--- src/rtl/imm_encoder_pkg.sv ---
// -----------------------------------------------------------------------------
// imm_encoder_pkg
// Shared control type definitions (instruction type / subtype enums) plus the
// RV32I field bit positions and a format-selection helper used by the
// instruction-word encoder.
// -----------------------------------------------------------------------------
package imm_encoder_pkg;

  typedef enum logic [2:0] {
    REG_COMPUTATION = 3'd0,
    IMM_COMPUTATION = 3'd1,
    LOAD            = 3'd2,
    STORE           = 3'd3,
    BRANCH          = 3'd4,
    JUMP            = 3'd5,
    UPPER           = 3'd6
  } InstructionTypes;

  typedef enum logic [1:0] {
    SUB_NONE      = 2'd0,
    JUMP_LINK     = 2'd1,
    JUMP_LINK_REG = 2'd2
  } InstructionSubTypes;

  typedef enum logic [2:0] {
    FMT_R = 3'd0,
    FMT_I = 3'd1,
    FMT_S = 3'd2,
    FMT_B = 3'd3,
    FMT_U = 3'd4,
    FMT_J = 3'd5
  } imm_fmt_e;

  localparam int OPCODE_LSB = 0;
  localparam int RD_LSB     = 7;
  localparam int FUNCT3_LSB = 12;
  localparam int RS1_LSB    = 15;
  localparam int RS2_LSB    = 20;
  localparam int FUNCT7_LSB = 25;

  // JALR shares the I layout; every other JUMP is the J layout.
  function automatic imm_fmt_e get_fmt(input InstructionTypes t,
                                       input InstructionSubTypes s);
    imm_fmt_e f;
    case (t)
      IMM_COMPUTATION, LOAD: f = FMT_I;
      STORE:                 f = FMT_S;
      BRANCH:                f = FMT_B;
      UPPER:                 f = FMT_U;
      JUMP:                  f = (s == JUMP_LINK_REG) ? FMT_I : FMT_J;
      default:               f = FMT_R;
    endcase
    return f;
  endfunction

endpackage

--- src/rtl/imm_encoder_imm_field_pack.sv ---
// -----------------------------------------------------------------------------
// imm_field_pack
// Combinational scatter of a 32-bit sign-extended immediate into its RV32I
// instruction-word bit positions, plus a "not representable" flag.
// Optional: IMM_RANGE_CHECK_EN enables the range/alignment check; without it
// o_error is tied low.
// Ports:
//   i_type, i_subtype : select encoding format
//   i_imm             : sign-extended immediate (byte offset for B/J)
//   o_imm_bits        : word with only the immediate bits populated
//   o_error           : immediate does not fit the selected format
// -----------------------------------------------------------------------------
module imm_field_pack
  import imm_encoder_pkg::*;
(
  input  InstructionTypes    i_type,
  input  InstructionSubTypes i_subtype,
  input  logic [31:0]        i_imm,
  output logic [31:0]        o_imm_bits,
  output logic               o_error
);

  imm_fmt_e w_fmt;

  assign w_fmt = get_fmt(i_type, i_subtype);

  always_comb begin
    o_imm_bits = '0;
    case (w_fmt)
      FMT_I: o_imm_bits[31:20] = i_imm[11:0];
      FMT_S: begin
        o_imm_bits[31:25] = i_imm[11:5];
        o_imm_bits[11:7]  = i_imm[4:0];
      end
      FMT_B: begin
        o_imm_bits[31]    = i_imm[12];
        o_imm_bits[30:25] = i_imm[10:5];
        o_imm_bits[11:8]  = i_imm[4:1];
        o_imm_bits[7]     = i_imm[11];
      end
      FMT_U: o_imm_bits[31:12] = i_imm[31:12];
      FMT_J: begin
        o_imm_bits[31]    = i_imm[20];
        o_imm_bits[30:21] = i_imm[10:1];
        o_imm_bits[20]    = i_imm[11];
        o_imm_bits[19:12] = i_imm[19:12];
      end
      default: ;
    endcase
  end

`ifdef IMM_RANGE_CHECK_EN
  // The dropped upper bits must all equal the retained sign bit.
  always_comb begin
    o_error = 1'b0;
    case (w_fmt)
      FMT_I, FMT_S: o_error = !((&i_imm[31:11]) || !(|i_imm[31:11]));
      FMT_B: o_error = !((&i_imm[31:12]) || !(|i_imm[31:12])) || i_imm[0];
      FMT_J: o_error = !((&i_imm[31:20]) || !(|i_imm[31:20])) || i_imm[0];
      FMT_U: o_error = |i_imm[11:0];
      default: o_error = 1'b0;
    endcase
  end
`else
  assign o_error = 1'b0;
`endif

endmodule

--- src/rtl/imm_encoder.sv ---
// -----------------------------------------------------------------------------
// imm_encoder
// Packs decoded instruction fields into a 32-bit RV32I word through a two-stage
// valid/ready pipeline and tags each word with an auto-incrementing byte
// address (BASE_ADDR after reset/flush, +4 per output handshake).
// Optional: IMM_RANGE_CHECK_EN enables oError (immediate not representable).
// Ports:
//   iClk, iRst (async, active-high), iFlush (sync pipeline drop)
//   iValid/oReady                   : request handshake
//   iInstructionType/SubType        : encoding format select
//   iOpcode, iFunct3, iFunct7, iRd, iRs1, iRs2, iImm : instruction fields
//   oValid/iReady                   : output handshake
//   oInstruction, oAddr, oError     : encoded word, its address, range flag
// oReady depends combinationally on iReady.
// -----------------------------------------------------------------------------
module imm_encoder
  import imm_encoder_pkg::*;
#(
  parameter int                    ADDR_WIDTH = 32,
  parameter logic [ADDR_WIDTH-1:0] BASE_ADDR  = '0
) (
  input  logic                  iClk,
  input  logic                  iRst,
  input  logic                  iFlush,
  input  logic                  iValid,
  output logic                  oReady,
  input  InstructionTypes       iInstructionType,
  input  InstructionSubTypes    iInstructionSubType,
  input  logic [6:0]            iOpcode,
  input  logic [2:0]            iFunct3,
  input  logic [6:0]            iFunct7,
  input  logic [4:0]            iRd,
  input  logic [4:0]            iRs1,
  input  logic [4:0]            iRs2,
  input  logic [31:0]           iImm,
  output logic                  oValid,
  input  logic                  iReady,
  output logic [31:0]           oInstruction,
  output logic [ADDR_WIDTH-1:0] oAddr,
  output logic                  oError
);

  logic                  r_vld_p1;
  InstructionTypes       r_type_p1;
  InstructionSubTypes    r_sub_p1;
  logic [6:0]            r_opcode_p1;
  logic [2:0]            r_funct3_p1;
  logic [6:0]            r_funct7_p1;
  logic [4:0]            r_rd_p1;
  logic [4:0]            r_rs1_p1;
  logic [4:0]            r_rs2_p1;
  logic [31:0]           r_imm_p1;

  logic                  r_vld_p2;
  logic [31:0]           r_instr_p2;
  logic                  r_err_p2;
  logic [ADDR_WIDTH-1:0] r_addr_p2;

  logic                  w_in_hs;
  logic                  w_out_hs;
  logic                  w_s2_load;
  imm_fmt_e              w_fmt;
  logic [31:0]           w_imm_bits;
  logic                  w_imm_err;
  logic [31:0]           w_word;

  assign w_out_hs  = r_vld_p2 && iReady;
  assign w_s2_load = r_vld_p1 && (!r_vld_p2 || iReady);
  assign oReady    = !r_vld_p1 || w_s2_load;
  assign w_in_hs   = iValid && oReady;

  // ---- stage 1: capture request fields ----
  always_ff @(posedge iClk) begin
    if (w_in_hs) begin
      r_type_p1   <= iInstructionType;
      r_sub_p1    <= iInstructionSubType;
      r_opcode_p1 <= iOpcode;
      r_funct3_p1 <= iFunct3;
      r_funct7_p1 <= iFunct7;
      r_rd_p1     <= iRd;
      r_rs1_p1    <= iRs1;
      r_rs2_p1    <= iRs2;
      r_imm_p1    <= iImm;
    end
  end

  // ---- stage 2: encode and hold word/address/error ----
  imm_field_pack u_imm_field_pack (
    .i_type     (r_type_p1),
    .i_subtype  (r_sub_p1),
    .i_imm      (r_imm_p1),
    .o_imm_bits (w_imm_bits),
    .o_error    (w_imm_err)
  );

  assign w_fmt = get_fmt(r_type_p1, r_sub_p1);

  // Only the register fields that belong to the format are placed.
  always_comb begin
    w_word = '0;
    w_word[OPCODE_LSB +: 7] = r_opcode_p1;
    case (w_fmt)
      FMT_I: begin
        w_word[RD_LSB +: 5]     = r_rd_p1;
        w_word[FUNCT3_LSB +: 3] = r_funct3_p1;
        w_word[RS1_LSB +: 5]    = r_rs1_p1;
      end
      FMT_S, FMT_B: begin
        w_word[FUNCT3_LSB +: 3] = r_funct3_p1;
        w_word[RS1_LSB +: 5]    = r_rs1_p1;
        w_word[RS2_LSB +: 5]    = r_rs2_p1;
      end
      FMT_U, FMT_J: w_word[RD_LSB +: 5] = r_rd_p1;
      default: begin
        w_word[RD_LSB +: 5]     = r_rd_p1;
        w_word[FUNCT3_LSB +: 3] = r_funct3_p1;
        w_word[RS1_LSB +: 5]    = r_rs1_p1;
        w_word[RS2_LSB +: 5]    = r_rs2_p1;
        w_word[FUNCT7_LSB +: 7] = r_funct7_p1;
      end
    endcase
    w_word = w_word | w_imm_bits;
  end

  always_ff @(posedge iClk or posedge iRst) begin
    if (iRst) begin
      r_vld_p1   <= 1'b0;
      r_vld_p2   <= 1'b0;
      r_instr_p2 <= '0;
      r_err_p2   <= 1'b0;
      r_addr_p2  <= BASE_ADDR;
    end else if (iFlush) begin
      r_vld_p1  <= 1'b0;
      r_vld_p2  <= 1'b0;
      r_addr_p2 <= BASE_ADDR;
    end else begin
      if (w_in_hs)        r_vld_p1 <= 1'b1;
      else if (w_s2_load) r_vld_p1 <= 1'b0;

      if (w_s2_load) begin
        r_vld_p2   <= 1'b1;
        r_instr_p2 <= w_word;
        r_err_p2   <= w_imm_err;
      end else if (w_out_hs) begin
        r_vld_p2 <= 1'b0;
      end

      if (w_out_hs) r_addr_p2 <= r_addr_p2 + ADDR_WIDTH'(4);
    end
  end

  assign oValid       = r_vld_p2;
  assign oInstruction = r_instr_p2;
  assign oAddr        = r_addr_p2;
  assign oError       = r_err_p2;

endmodule

--- config.mk ---
export PLATFORM = asap7
export DESIGN_NAME = imm_encoder
export DESIGN_NICKNAME = d
export VERILOG_FILES = /design/src/rtl/imm_encoder_pkg.sv /design/src/rtl/imm_encoder_imm_field_pack.sv /design/src/rtl/imm_encoder.sv
export SDC_FILE = /design/constraint.sdc
export NUM_CORES = 1
export LEC_CHECK = 0
export BUFFER_PORTS_ARGS = -buffer_cell BUFx2_ASAP7_75t_R
export CORE_ASPECT_RATIO = 1.1
export CORE_UTILIZATION = 55
export CORNER = BC
export CTS_CLUSTER_DIAMETER = 25
export CTS_CLUSTER_SIZE = 16
export DETAILED_ROUTE_END_ITERATION = 7
export GPL_ROUTABILITY_DRIVEN = 0
export GPL_TIMING_DRIVEN = 0
export PLACE_DENSITY = 0.79
export SETUP_SLACK_MARGIN = 50.0
export SLEW_MARGIN = 20
export SYNTH_ARGS = -nofsm -noshare
export SYNTH_HDL_FRONTEND = slang
export SYNTH_HIERARCHICAL = 1
export SYNTH_MINIMUM_KEEP_SIZE = 0
export SYNTH_SLANG_ARGS = --single-unit
--- constraint.sdc ---
# times in ps, capacitances in fF
create_clock -name iClk -period 630 [get_ports iClk]
set_clock_uncertainty 20 [all_clocks]
set_input_delay 126 -clock iClk [delete_from_list [all_inputs] [get_ports iClk]]
set_output_delay 126 -clock iClk [all_outputs]
set_load 1 [all_outputs]
==> impl_metrics.env, run 1 <==
export IMPL_wl_per_cell_um=1.81
export IMPL_crit_top_cell="BUFx2"
export IMPL_design_area_sq_um=117
export IMPL_syn_instance_count=726
export IMPL_reg2reg_setup_slack_ps=385
export IMPL_seq_area_sq_um=44.8
export IMPL_hold_viol=0
export IMPL_tns_ps=0
export IMPL_rsz0062_at_grt="no"
export IMPL_slowest_stage="OR3x1"
export IMPL_routed_via_density=6.50
export IMPL_clock_path_buffers=2
export IMPL_final_common_cell="BUFx2"
export IMPL_die_w_um=14.5
export IMPL_num_fill_cells=937
export IMPL_root_buffer="BUFx4"
export IMPL_yosys_warnings=33
export IMPL_clock_latency_ps=63
export IMPL_critical_path_top_delay_family="buffers and inverters"
export IMPL_relSlewSlack=0.733
export IMPL_synth_compound_area_frac=0.211
export IMPL_post_route_util=0.699
export IMPL_multi_input_area_sq_um=39.7
export IMPL_cp_num_cells=5
export IMPL_diodes=0
export IMPL_min_path_type="register to register"
export IMPL_finalHoldWorstSlack_ps=19.6
export IMPL_rr_startpoint="r_type_p1[0]"
export IMPL_setup_viol=0
export IMPL_synth_simple_area_share=0.195
export IMPL_cts_htree_levels=4
export IMPL_vias=6953
export IMPL_ioPinCount=141
export IMPL_cts_clk_slew_worst_paths_ps=11
export IMPL_drc=0
export IMPL_port_buffers=137
export IMPL_cts_tree="built"
export IMPL_combPwrFrac=0.176
export IMPL_grt_overflow=0
export IMPL_ir_drop_uv=2360
export IMPL_drv_slew=0
export IMPL_start_kind="primary input"
export IMPL_worst_pin_slew_ps=85.4
export IMPL_path_class="primary input to primary output"
export IMPL_ys_ff_latch=134
export IMPL_dp_slack_ps=230
export IMPL_wirelength_um=1930
export IMPL_numCtsBuffers=17
export IMPL_post_route_period_util=0.640
export IMPL_switching_share=0.262
export IMPL_layout_common_cells="BUFx2, INVx1, AO21x1"
export IMPL_synth_distinct_cells=36
export IMPL_drt_initial_drc_count=150
export IMPL_max_freq_mhz=2480
export IMPL_startpoint="iReady"
export IMPL_postCtsHoldBufs=0
export IMPL_cp_arrival_ps=257
export IMPL_synth_avg_cell_area_sq_um=0.130
export IMPL_fin_nets=1030
export IMPL_drv_cap=0
export IMPL_layout_drive_gt1_share=0.333
export IMPL_setup_ws_ps=227
export IMPL_p_sw_uw=237
export IMPL_coreArea_sq_um=168
export IMPL_postRouteAntennaNets=0
export IMPL_fp_dieArea_sq_um=228
export IMPL_fp_dieH_um=15.7
export IMPL_cts_resized=0
export IMPL_netlist_area_sq_um=94.3
export IMPL_r2r_end="oInstruction[13]"
export IMPL_path_cells="BUFx2 -> OR3x1 -> BUFx2 -> BUFx2 -> BUFx2"
export IMPL_critical_path_max_stage_delay_ps=33
export IMPL_synthXorXnorAreaFrac=0.0153
export IMPL_synthToLayoutAreaGrowth_pct=24.3
export IMPL_post_route_min_period_ps=403
export IMPL_synth_seq_area_share=0.475
export IMPL_start_util=0.562
export IMPL_rows=50
export IMPL_synth_comb_area_leader="compound AO/OA/AOI/OAI gates"
export IMPL_grt_max_degree=25
export IMPL_endpoint="oReady"
export IMPL_clock_power_share=0.440
export IMPL_rr_worst_depth=8
export IMPL_p_seq_frac=0.384
export IMPL_path_buf_inv=4
export IMPL_p_int_uw=666
export IMPL_post_cts_setup_buffers=0
export IMPL_cp_required_ps=484
export IMPL_status="finished clean"
export IMPL_critPathCaptureType="primary output"
export IMPL_grt_pass1_wl_um=3040
export IMPL_synth_fa_ha_area_frac=0
export IMPL_first_global_vias=6356
export IMPL_firstDrtPassIters=4
export IMPL_crit_fanout=10
export IMPL_grt_usage=0.104
export IMPL_dpl_hpwl_um=1540
export IMPL_placed_area_sq_um=111
export IMPL_leakagePower_uw=0.0641
export IMPL_p_per_area_nw_per_um2=7700
export IMPL_cts_sinks=134
## logic make-up after synthesis
group                  after synthesis
AND/OR/NAND/NOR                    203
AO/OA/AOI/OAI                      190
buffers and inverters              187
flip-flops                         134
XOR/XNOR                             9
other                                3
## state kept, by name, summed over array words and instances, names as in the netlist
signal,flops
r_rs1_p1,5
r_rs2_p1,5
r_imm_p1,32
oValid,1
r_rd_p1,5
oAddr,30
r_vld_p1,1
oError,1
r_funct3_p1,3
r_funct7_p1,7
oInstruction,32
r_type_p1,3
r_sub_p1,2
r_opcode_p1,7
## power groups by stage
stage	registers (uW)	clock network [uW]	logic, uW
2_1_floorplan	351	0	112
6_report	346	397	159
4_1_cts	347	399	159
3_3_place_gp	353	0	156
3_5_place_dp	353	0	158
5_1_grt	348	409	167
## per-stage QoR
stage          total power, uW  cells
2_1_floorplan              463    798
3_3_place_gp               509   1035
3_5_place_dp               512   1037
4_1_cts                    905   1069
5_1_grt                    924   1069
6_report                   902   1069
## how the worst min path moves through the flow
| stage | start | to | slack (ps) | depth (start not counted) |
|---|---|---|---|---|
| floorplan | oInstruction[25] | oInstruction[25] | 18 | 1 |
| global placement | oInstruction[14] | oInstruction[14] | 19 | 1 |
| detailed placement | oInstruction[10] | oInstruction[10] | 20 | 1 |
| CTS | oInstruction[10] | oInstruction[10] | 20 | 1 |
| global route | oInstruction[18] | oInstruction[18] | 20 | 1 |
| finish | oInstruction[19] | oInstruction[19] | 20 | 1 |
## cell type report
class | instances | area share
multi-input cells | 402 | 0.339
clock inverters | 7 | 0.00473
plain buffers | 46 | 0.0297
inverters | 141 | 0.0530
tie cells | 75 | 0.0280
well taps | 100 | 0.0249
clock buffers | 25 | 0.0484
repair buffers | 139 | 0.0902
flip-flops and latches | 134 | 0.382
## synthesized netlist by cell type, drive strengths merged
cell type / number / area share
AND2: 30 / 0.028
AND3: 61 / 0.057
AND4: 4 / 0.0043
AND5: 1 / 0.0012
AO21: 93 / 0.086
AO22: 10 / 0.014
AO31: 2 / 0.0049
AO32: 1 / 0.0012
AO33: 1 / 0.0015
AOI21: 22 / 0.027
AOI211: 2 / 0.0037
BUF: 46 / 0.037
DFFASRHQN: 65 / 0.26
DFFHQN: 69 / 0.21
INV: 141 / 0.066
NAND2: 5 / 0.0046
NOR2: 47 / 0.044
NOR3: 1 / 0.0017
OA21: 21 / 0.023
OA211: 28 / 0.035
OA31: 2 / 0.0046
OAI21: 8 / 0.0099
OR2: 5 / 0.0046
OR3: 28 / 0.026
OR4: 16 / 0.018
OR5: 5 / 0.0062
TIEHI: 1 / 0.00046
TIELO: 2 / 0.00093
XNOR2: 8 / 0.014
XOR2: 1 / 0.0017
## worst register-to-register path, stage by stage (launching register included)
cell,delay (ps)
DFFHQNx1,51
INVx1,29
INVx1,19
AND2x2,22
OA21x2,25
AND2x2,20
INVx1,5
OA211x2,27
AOI21x1,10
## routing by layer
layer | wire length [um] | vias up | global-route usage
M1 | - | 2771 | -
M2 | 687 | 3672 | 0.222
M3 | 974 | 423 | 0.218
M4 | 204 | 87 | 0.0421
M5 | 67 | 0 | 0.0283
M6 | 0 | 0 | 0
M7 | 0 | - | 0
Power figures use the tool's default switching activity.
==> inputs of run 2 (changes only) <==
--- a/config.mk
+++ b/config.mk
@@ -7,14 +7,14 @@
 export LEC_CHECK = 0
 export BUFFER_PORTS_ARGS = -buffer_cell BUFx2_ASAP7_75t_R
 export CORE_ASPECT_RATIO = 1.1
-export CORE_UTILIZATION = 55
+export CORE_UTILIZATION = 51
 export CORNER = BC
 export CTS_CLUSTER_DIAMETER = 25
 export CTS_CLUSTER_SIZE = 16
 export DETAILED_ROUTE_END_ITERATION = 7
 export GPL_ROUTABILITY_DRIVEN = 0
 export GPL_TIMING_DRIVEN = 0
-export PLACE_DENSITY = 0.79
+export PLACE_DENSITY = 0.77
 export SETUP_SLACK_MARGIN = 50.0
 export SLEW_MARGIN = 20
 export SYNTH_ARGS = -nofsm -noshare
==> constraint.sdc (replaced) <==
# times in ps, capacitances in fF
create_clock -name iClk -period 340 [get_ports iClk]
set_clock_uncertainty 20 [all_clocks]
set_input_delay 68 -clock iClk [delete_from_list [all_inputs] [get_ports iClk]]
set_output_delay 68 -clock iClk [all_outputs]
set_load 1 [all_outputs]
==> impl_metrics.env, run 2 (synthesized netlist as in run 1, its figures left out) <==
export IMPL_cp_required_ps=252
export IMPL_critical_path_max_stage_delay_ps=45
export IMPL_relSlewSlack=0.769
export IMPL_path_buf_inv=3
export IMPL_coreArea_sq_um=181
export IMPL_combPwrFrac=0.182
export IMPL_crit_fanout=10
export IMPL_clock_path_buffers=2
export IMPL_path_cells="OR3x2 -> BUFx3 -> BUFx4f -> BUFx2"
export IMPL_layout_common_cells="BUFx2, INVx1, AO21x1"
export IMPL_die_w_um=15.0
export IMPL_cp_arrival_ps=196
export IMPL_switching_share=0.273
export IMPL_grt_overflow=0
export IMPL_numCtsBuffers=17
export IMPL_rr_worst_depth=8
export IMPL_start_util=0.520
export IMPL_firstDrtPassIters=4
export IMPL_grt_max_degree=29
export IMPL_max_freq_mhz=3530
export IMPL_ir_drop_uv=4400
export IMPL_seq_area_sq_um=44.8
export IMPL_cts_htree_levels=4
export IMPL_layout_drive_gt1_share=0.359
export IMPL_cts_sinks=134
export IMPL_p_int_uw=1210
export IMPL_fin_nets=1067
export IMPL_ioPinCount=141
export IMPL_setup_viol=0
export IMPL_wirelength_um=1980
export IMPL_p_sw_uw=455
export IMPL_root_buffer="BUFx4"
export IMPL_drc=0
export IMPL_drv_slew=0
export IMPL_postRouteAntennaNets=0
export IMPL_status="finished clean"
export IMPL_leakagePower_uw=0.0659
export IMPL_worst_pin_slew_ps=73.8
export IMPL_post_route_period_util=0.834
export IMPL_cts_tree="built"
export IMPL_num_fill_cells=1021
export IMPL_min_path_type="primary input to register"
export IMPL_rows=52
export IMPL_multi_input_area_sq_um=39.7
export IMPL_reg2reg_setup_slack_ps=97
export IMPL_slowest_stage="DFFASRHQNx1"
export IMPL_critical_path_top_delay_family="buffers and inverters"
export IMPL_grt_usage=0.101
export IMPL_routed_via_density=6.35
export IMPL_vias=7048
export IMPL_dpl_hpwl_um=1550
export IMPL_holdPathEnd="r_imm_p1[29]"
export IMPL_post_route_min_period_ps=284
export IMPL_start_kind="register"
export IMPL_drv_cap=0
export IMPL_port_buffers=137
export IMPL_fp_dieArea_sq_um=243
export IMPL_r2r_end="oInstruction[15]"
export IMPL_rr_startpoint="r_type_p1[0]"
export IMPL_path_class="register to primary output"
export IMPL_clock_latency_ps=63
export IMPL_first_global_vias=6685
export IMPL_hold_viol=0
export IMPL_cts_clk_slew_worst_paths_ps=12
export IMPL_wl_per_cell_um=1.78
export IMPL_fp_dieH_um=16.3
export IMPL_post_route_util=0.663
export IMPL_critPathCaptureType="primary output"
export IMPL_synthToLayoutAreaGrowth_pct=27.4
export IMPL_rsz0062_at_grt="no"
export IMPL_drt_initial_drc_count=206
export IMPL_min_path_cells=3
export IMPL_p_seq_frac=0.385
export IMPL_final_common_cell="BUFx2"
export IMPL_grt_pass1_wl_um=3180
export IMPL_p_per_area_nw_per_um2=13900
export IMPL_clock_power_share=0.433
export IMPL_tns_ps=0
export IMPL_diodes=0
export IMPL_hp_start="iImm[29]"
-- run 2: changes by cell type in the layout (fill, tap and decap cells not counted), moves of 2 or more --
cell,delta
BUFx2,+33
BUFx12,+2
BUFx3,+2
INVx6,+2
-- run 2: timing repair --
action,4_1_cts,5_1_grt
pin swaps,1,0
hold endpoints to repair,30,9
setup endpoints to repair,1,1
hold buffers,26,9
setup buffers,2,0
gates resized for setup,3,1
-- run 2: metal layers --
metal | vias up | track usage | routed length, um
M7 | - | 0 | 0
M4 | 86 | 0.0343 | 192
M2 | 3676 | 0.221 | 731
M1 | 2845 | - | -
M3 | 441 | 0.209 | 990
M6 | 0 | 0 | 0
M5 | 0 | 0.0273 | 66
-- run 2: worst max-delay path by stage --
stage               depth (start not counted)      to  slack, ps  startpoint
floorplan                                   3  oReady        106      iReady
global placement                            5  oReady         55      iReady
detailed placement                          5  oReady         55      iReady
CTS                                         4  oReady         53    r_vld_p1
finish                                      4  oReady         56    r_vld_p1
global route                                4  oReady         50    r_vld_p1
-- run 2: power groups by stage --
stage	logic [uW]	clock network [uW]	registers (uW)
2_1_floorplan	207	0	651
3_3_place_gp	289	0	655
3_5_place_dp	294	0	655
4_1_cts	302	724	642
5_1_grt	319	743	645
6_report	303	721	641
-- run 2: worst min-delay path: cells and delay by family --
| family | cells | cell delay, ps |
|---|---|---|
| AO/OA/AOI/OAI | 1 | 12 |
| buffers and inverters | 1 | 10 |
| AND/OR/NAND/NOR | 1 | 10 |
-- run 2: final cells by class --
type / count / share of cell area
Tap cell: 104 / 0.0253
Timing Repair Buffer: 176 / 0.111
Tie cell: 75 / 0.0273
Sequential cell: 134 / 0.373
Buffer: 46 / 0.0295
Inverter: 141 / 0.0517
Multi-Input combinational cell: 402 / 0.331
Clock buffer: 22 / 0.0429
Clock inverter: 10 / 0.00935
-- run 2: per-stage QoR --
stage | setup WS (ps) | instances | area, sq um | hold slack [ps] | power (uW)
2_1_floorplan | 106 | 798 | 97.4 | 18.0 | 858
3_3_place_gp | 54.5 | 1039 | 110 | 19.3 | 943
3_5_place_dp | 54.9 | 1041 | 111 | 19.5 | 948
4_1_cts | 52.8 | 1101 | 119 | 0.0774 | 1670
5_1_grt | 50.2 | 1110 | 120 | 4.38 | 1710
6_report | 56.4 | 1110 | 120 | 6.14 | 1670
==> inputs of run 3 (changes only) <==
--- a/config.mk
+++ b/config.mk
@@ -7,14 +7,14 @@
 export LEC_CHECK = 0
 export BUFFER_PORTS_ARGS = -buffer_cell BUFx2_ASAP7_75t_R
 export CORE_ASPECT_RATIO = 1.1
-export CORE_UTILIZATION = 51
+export CORE_UTILIZATION = 55
 export CORNER = BC
 export CTS_CLUSTER_DIAMETER = 25
 export CTS_CLUSTER_SIZE = 16
 export DETAILED_ROUTE_END_ITERATION = 7
 export GPL_ROUTABILITY_DRIVEN = 0
 export GPL_TIMING_DRIVEN = 0
-export PLACE_DENSITY = 0.77
+export PLACE_DENSITY = 0.79
 export SETUP_SLACK_MARGIN = 50.0
 export SLEW_MARGIN = 20
 export SYNTH_ARGS = -nofsm -noshare
==> constraint.sdc (replaced) <==
# times in ps, capacitances in fF
create_clock -name iClk -period 280 [get_ports iClk]
set_clock_uncertainty 20 [all_clocks]
set_input_delay 56 -clock iClk [delete_from_list [all_inputs] [get_ports iClk]]
set_output_delay 56 -clock iClk [all_outputs]
set_load 1 [all_outputs]
==> impl_metrics.env, run 3 (synthesized netlist as in run 1, its figures left out) <==
export IMPL_seq_area_sq_um=44.8
export IMPL_crit_fanout=2
export IMPL_fin_nets=1150
export IMPL_path_class="register to primary output"
export IMPL_post_route_min_period_ps=252
export IMPL_numCtsBuffers=17
export IMPL_wirelength_um=2140
export IMPL_synthToLayoutAreaGrowth_pct=34.3
export IMPL_hold_viol=0
export IMPL_grt_usage=0.113
export IMPL_layout_common_cells="BUFx2, INVx1, AO21x1"
export IMPL_p_int_uw=1530
export IMPL_layout_drive_gt1_share=0.413
export IMPL_p_per_area_nw_per_um2=16400
export IMPL_p_seq_frac=0.376
export IMPL_fp_dieH_um=15.7
export IMPL_ioPinCount=141
export IMPL_fp_dieArea_sq_um=228
export IMPL_cts_htree_levels=4
export IMPL_cp_required_ps=204
export IMPL_routed_via_density=6.47
export IMPL_firstDrtPassIters=4
export IMPL_clock_latency_ps=63
export IMPL_grt_overflow=0
export IMPL_layoutNonFillerInstCount=1189
export IMPL_coreArea_sq_um=168
export IMPL_first_global_vias=7025
export IMPL_clock_power_share=0.432
export IMPL_die_w_um=14.5
export IMPL_grt_pass1_wl_um=3320
export IMPL_setup_viol=0
export IMPL_cts_clk_slew_worst_paths_ps=11
export IMPL_critPathCaptureType="primary output"
export IMPL_relSlewSlack=0.729
export IMPL_port_buffers=137
export IMPL_place_inst=1037
export IMPL_leakagePower_uw=0.0718
export IMPL_max_freq_mhz=3970
export IMPL_p_sw_uw=546
export IMPL_diodes=0
export IMPL_rsz0062_at_grt="yes"
export IMPL_cts_tree="built"
export IMPL_combPwrFrac=0.192
export IMPL_cts_sinks=134
export IMPL_switching_share=0.264
export IMPL_grtUsagem3=0.244
export IMPL_status="finished clean"
export IMPL_min_path_type="primary input to asynchronous set/reset pin"
export IMPL_cp_arrival_ps=176
export IMPL_tns_ps=0
export IMPL_dpl_hpwl_um=1540
export IMPL_power_uw=2070
export IMPL_grt_busiest_layer="M3"
export IMPL_postRouteAntennaNets=0
export IMPL_grtUsagem4=0.0383
export IMPL_clock_path_buffers=2
export IMPL_finalHoldWorstSlack_ps=2.95
export IMPL_start_util=0.562
export IMPL_num_fill_cells=853
export IMPL_ir_drop_uv=5430
export IMPL_drv_slew=0
export IMPL_drv_cap=0
export IMPL_grt_max_degree=25
export IMPL_multi_input_area_sq_um=39.7
export IMPL_drc=0
export IMPL_grt_use_m2=0.238
export IMPL_wl_per_cell_um=1.80
export IMPL_final_common_cell="BUFx2"
export IMPL_rows=50
export IMPL_worst_pin_slew_ps=86.6
export IMPL_root_buffer="BUFx4"
export IMPL_start_kind="register"
export IMPL_vias=7693
export IMPL_post_route_period_util=0.899
export IMPL_drt_initial_drc_count=142
-- run 3: cell types whose count changed in the layout (fill, tap and decap cells not counted), moves of 2 or more --
cell	previous run	this run
DFFHQNx1	69	67
BUFx3	7	21
INVx6	2	0
INVx1	138	134
BUFx6f	1	3
BUFx12f	0	2
BUFx2	211	279
DFFHQNx2	0	2
INVx2	3	8
BUFx12	3	1
-- run 3: final timing paths --
| check | from | to | slack (ps) | cells after the start |
|---|---|---|---|---|
| hold reg to reg | oInstruction[19] | oInstruction[19] | 20 | 1 |
| setup / recovery | oValid | oReady | 28 | 4 |
| setup reg to reg | oValid | r_opcode_p1[0] | 51 | 7 |
| min in group iClk | iReady | oValid | 4 | 3 |
| max in group asynchronous | iRst | oAddr[5] | 177 | 4 |
| hold / removal | iRst | oInstruction[1] | 3 | 3 |
-- run 3: area by class of cell --
cell class / count / area share
multi-input cells: 402 / 0.314
tie cells: 75 / 0.0259
flip-flops and latches: 134 / 0.354
inverters: 141 / 0.0495
clock inverters: 7 / 0.00438
repair buffers: 259 / 0.155
clock buffers: 25 / 0.0448
well taps: 100 / 0.0230
plain buffers: 46 / 0.0297
-- run 3: what timing repair did --
item | in CTS | in global routing
hold buffers | 92 | 13
setup buffers | 9 | 6
gates cloned | 0 | 0
setup endpoints to repair | 33 | 34
pin swaps | 1 | 5
hold endpoints to repair | 94 | 13
resized for setup | 14 | 4
-- run 3: power groups by stage --
| stage | Clock, uW | Combinational [uW] | Sequential (uW) |
|---|---|---|---|
| detailed placement | 0 | 356 | 795 |
| CTS | 898 | 388 | 780 |
| global placement | 0 | 350 | 795 |
| floorplan | 0 | 251 | 790 |
| finish | 895 | 397 | 780 |
| global route | 921 | 416 | 784 |
-- run 3: worst max-delay path, stage by stage (launching register included) --
cell and delay (ps):
DFFASRHQNx1 43, OR3x2 31, BUFx6f 16, BUFx12f 12, BUFx6f 11
-- run 3: per-layer routing --
| metal | vias to the layer above | share of wire | wire, um |
|---|---|---|---|
| M1 | 3011 | - | - |
| M2 | 4065 | 0.34 | 727 |
| M3 | 524 | 0.52 | 1120 |
| M4 | 93 | 0.11 | 226 |
| M5 | 0 | 0.029 | 63 |
| M6 | 0 | 0 | 0 |
| M7 | - | 0 | 0 |
-- run 3: per-stage QoR --
stage	utilization	worst slack, ps	cell area, sq um
finish	0.755	28.4	127
floorplan	-	60.0	97.4
detailed placement	0.661	19.8	111
global placement	0.658	18.8	110
CTS	0.746	29.1	125
global route	0.755	22.9	127
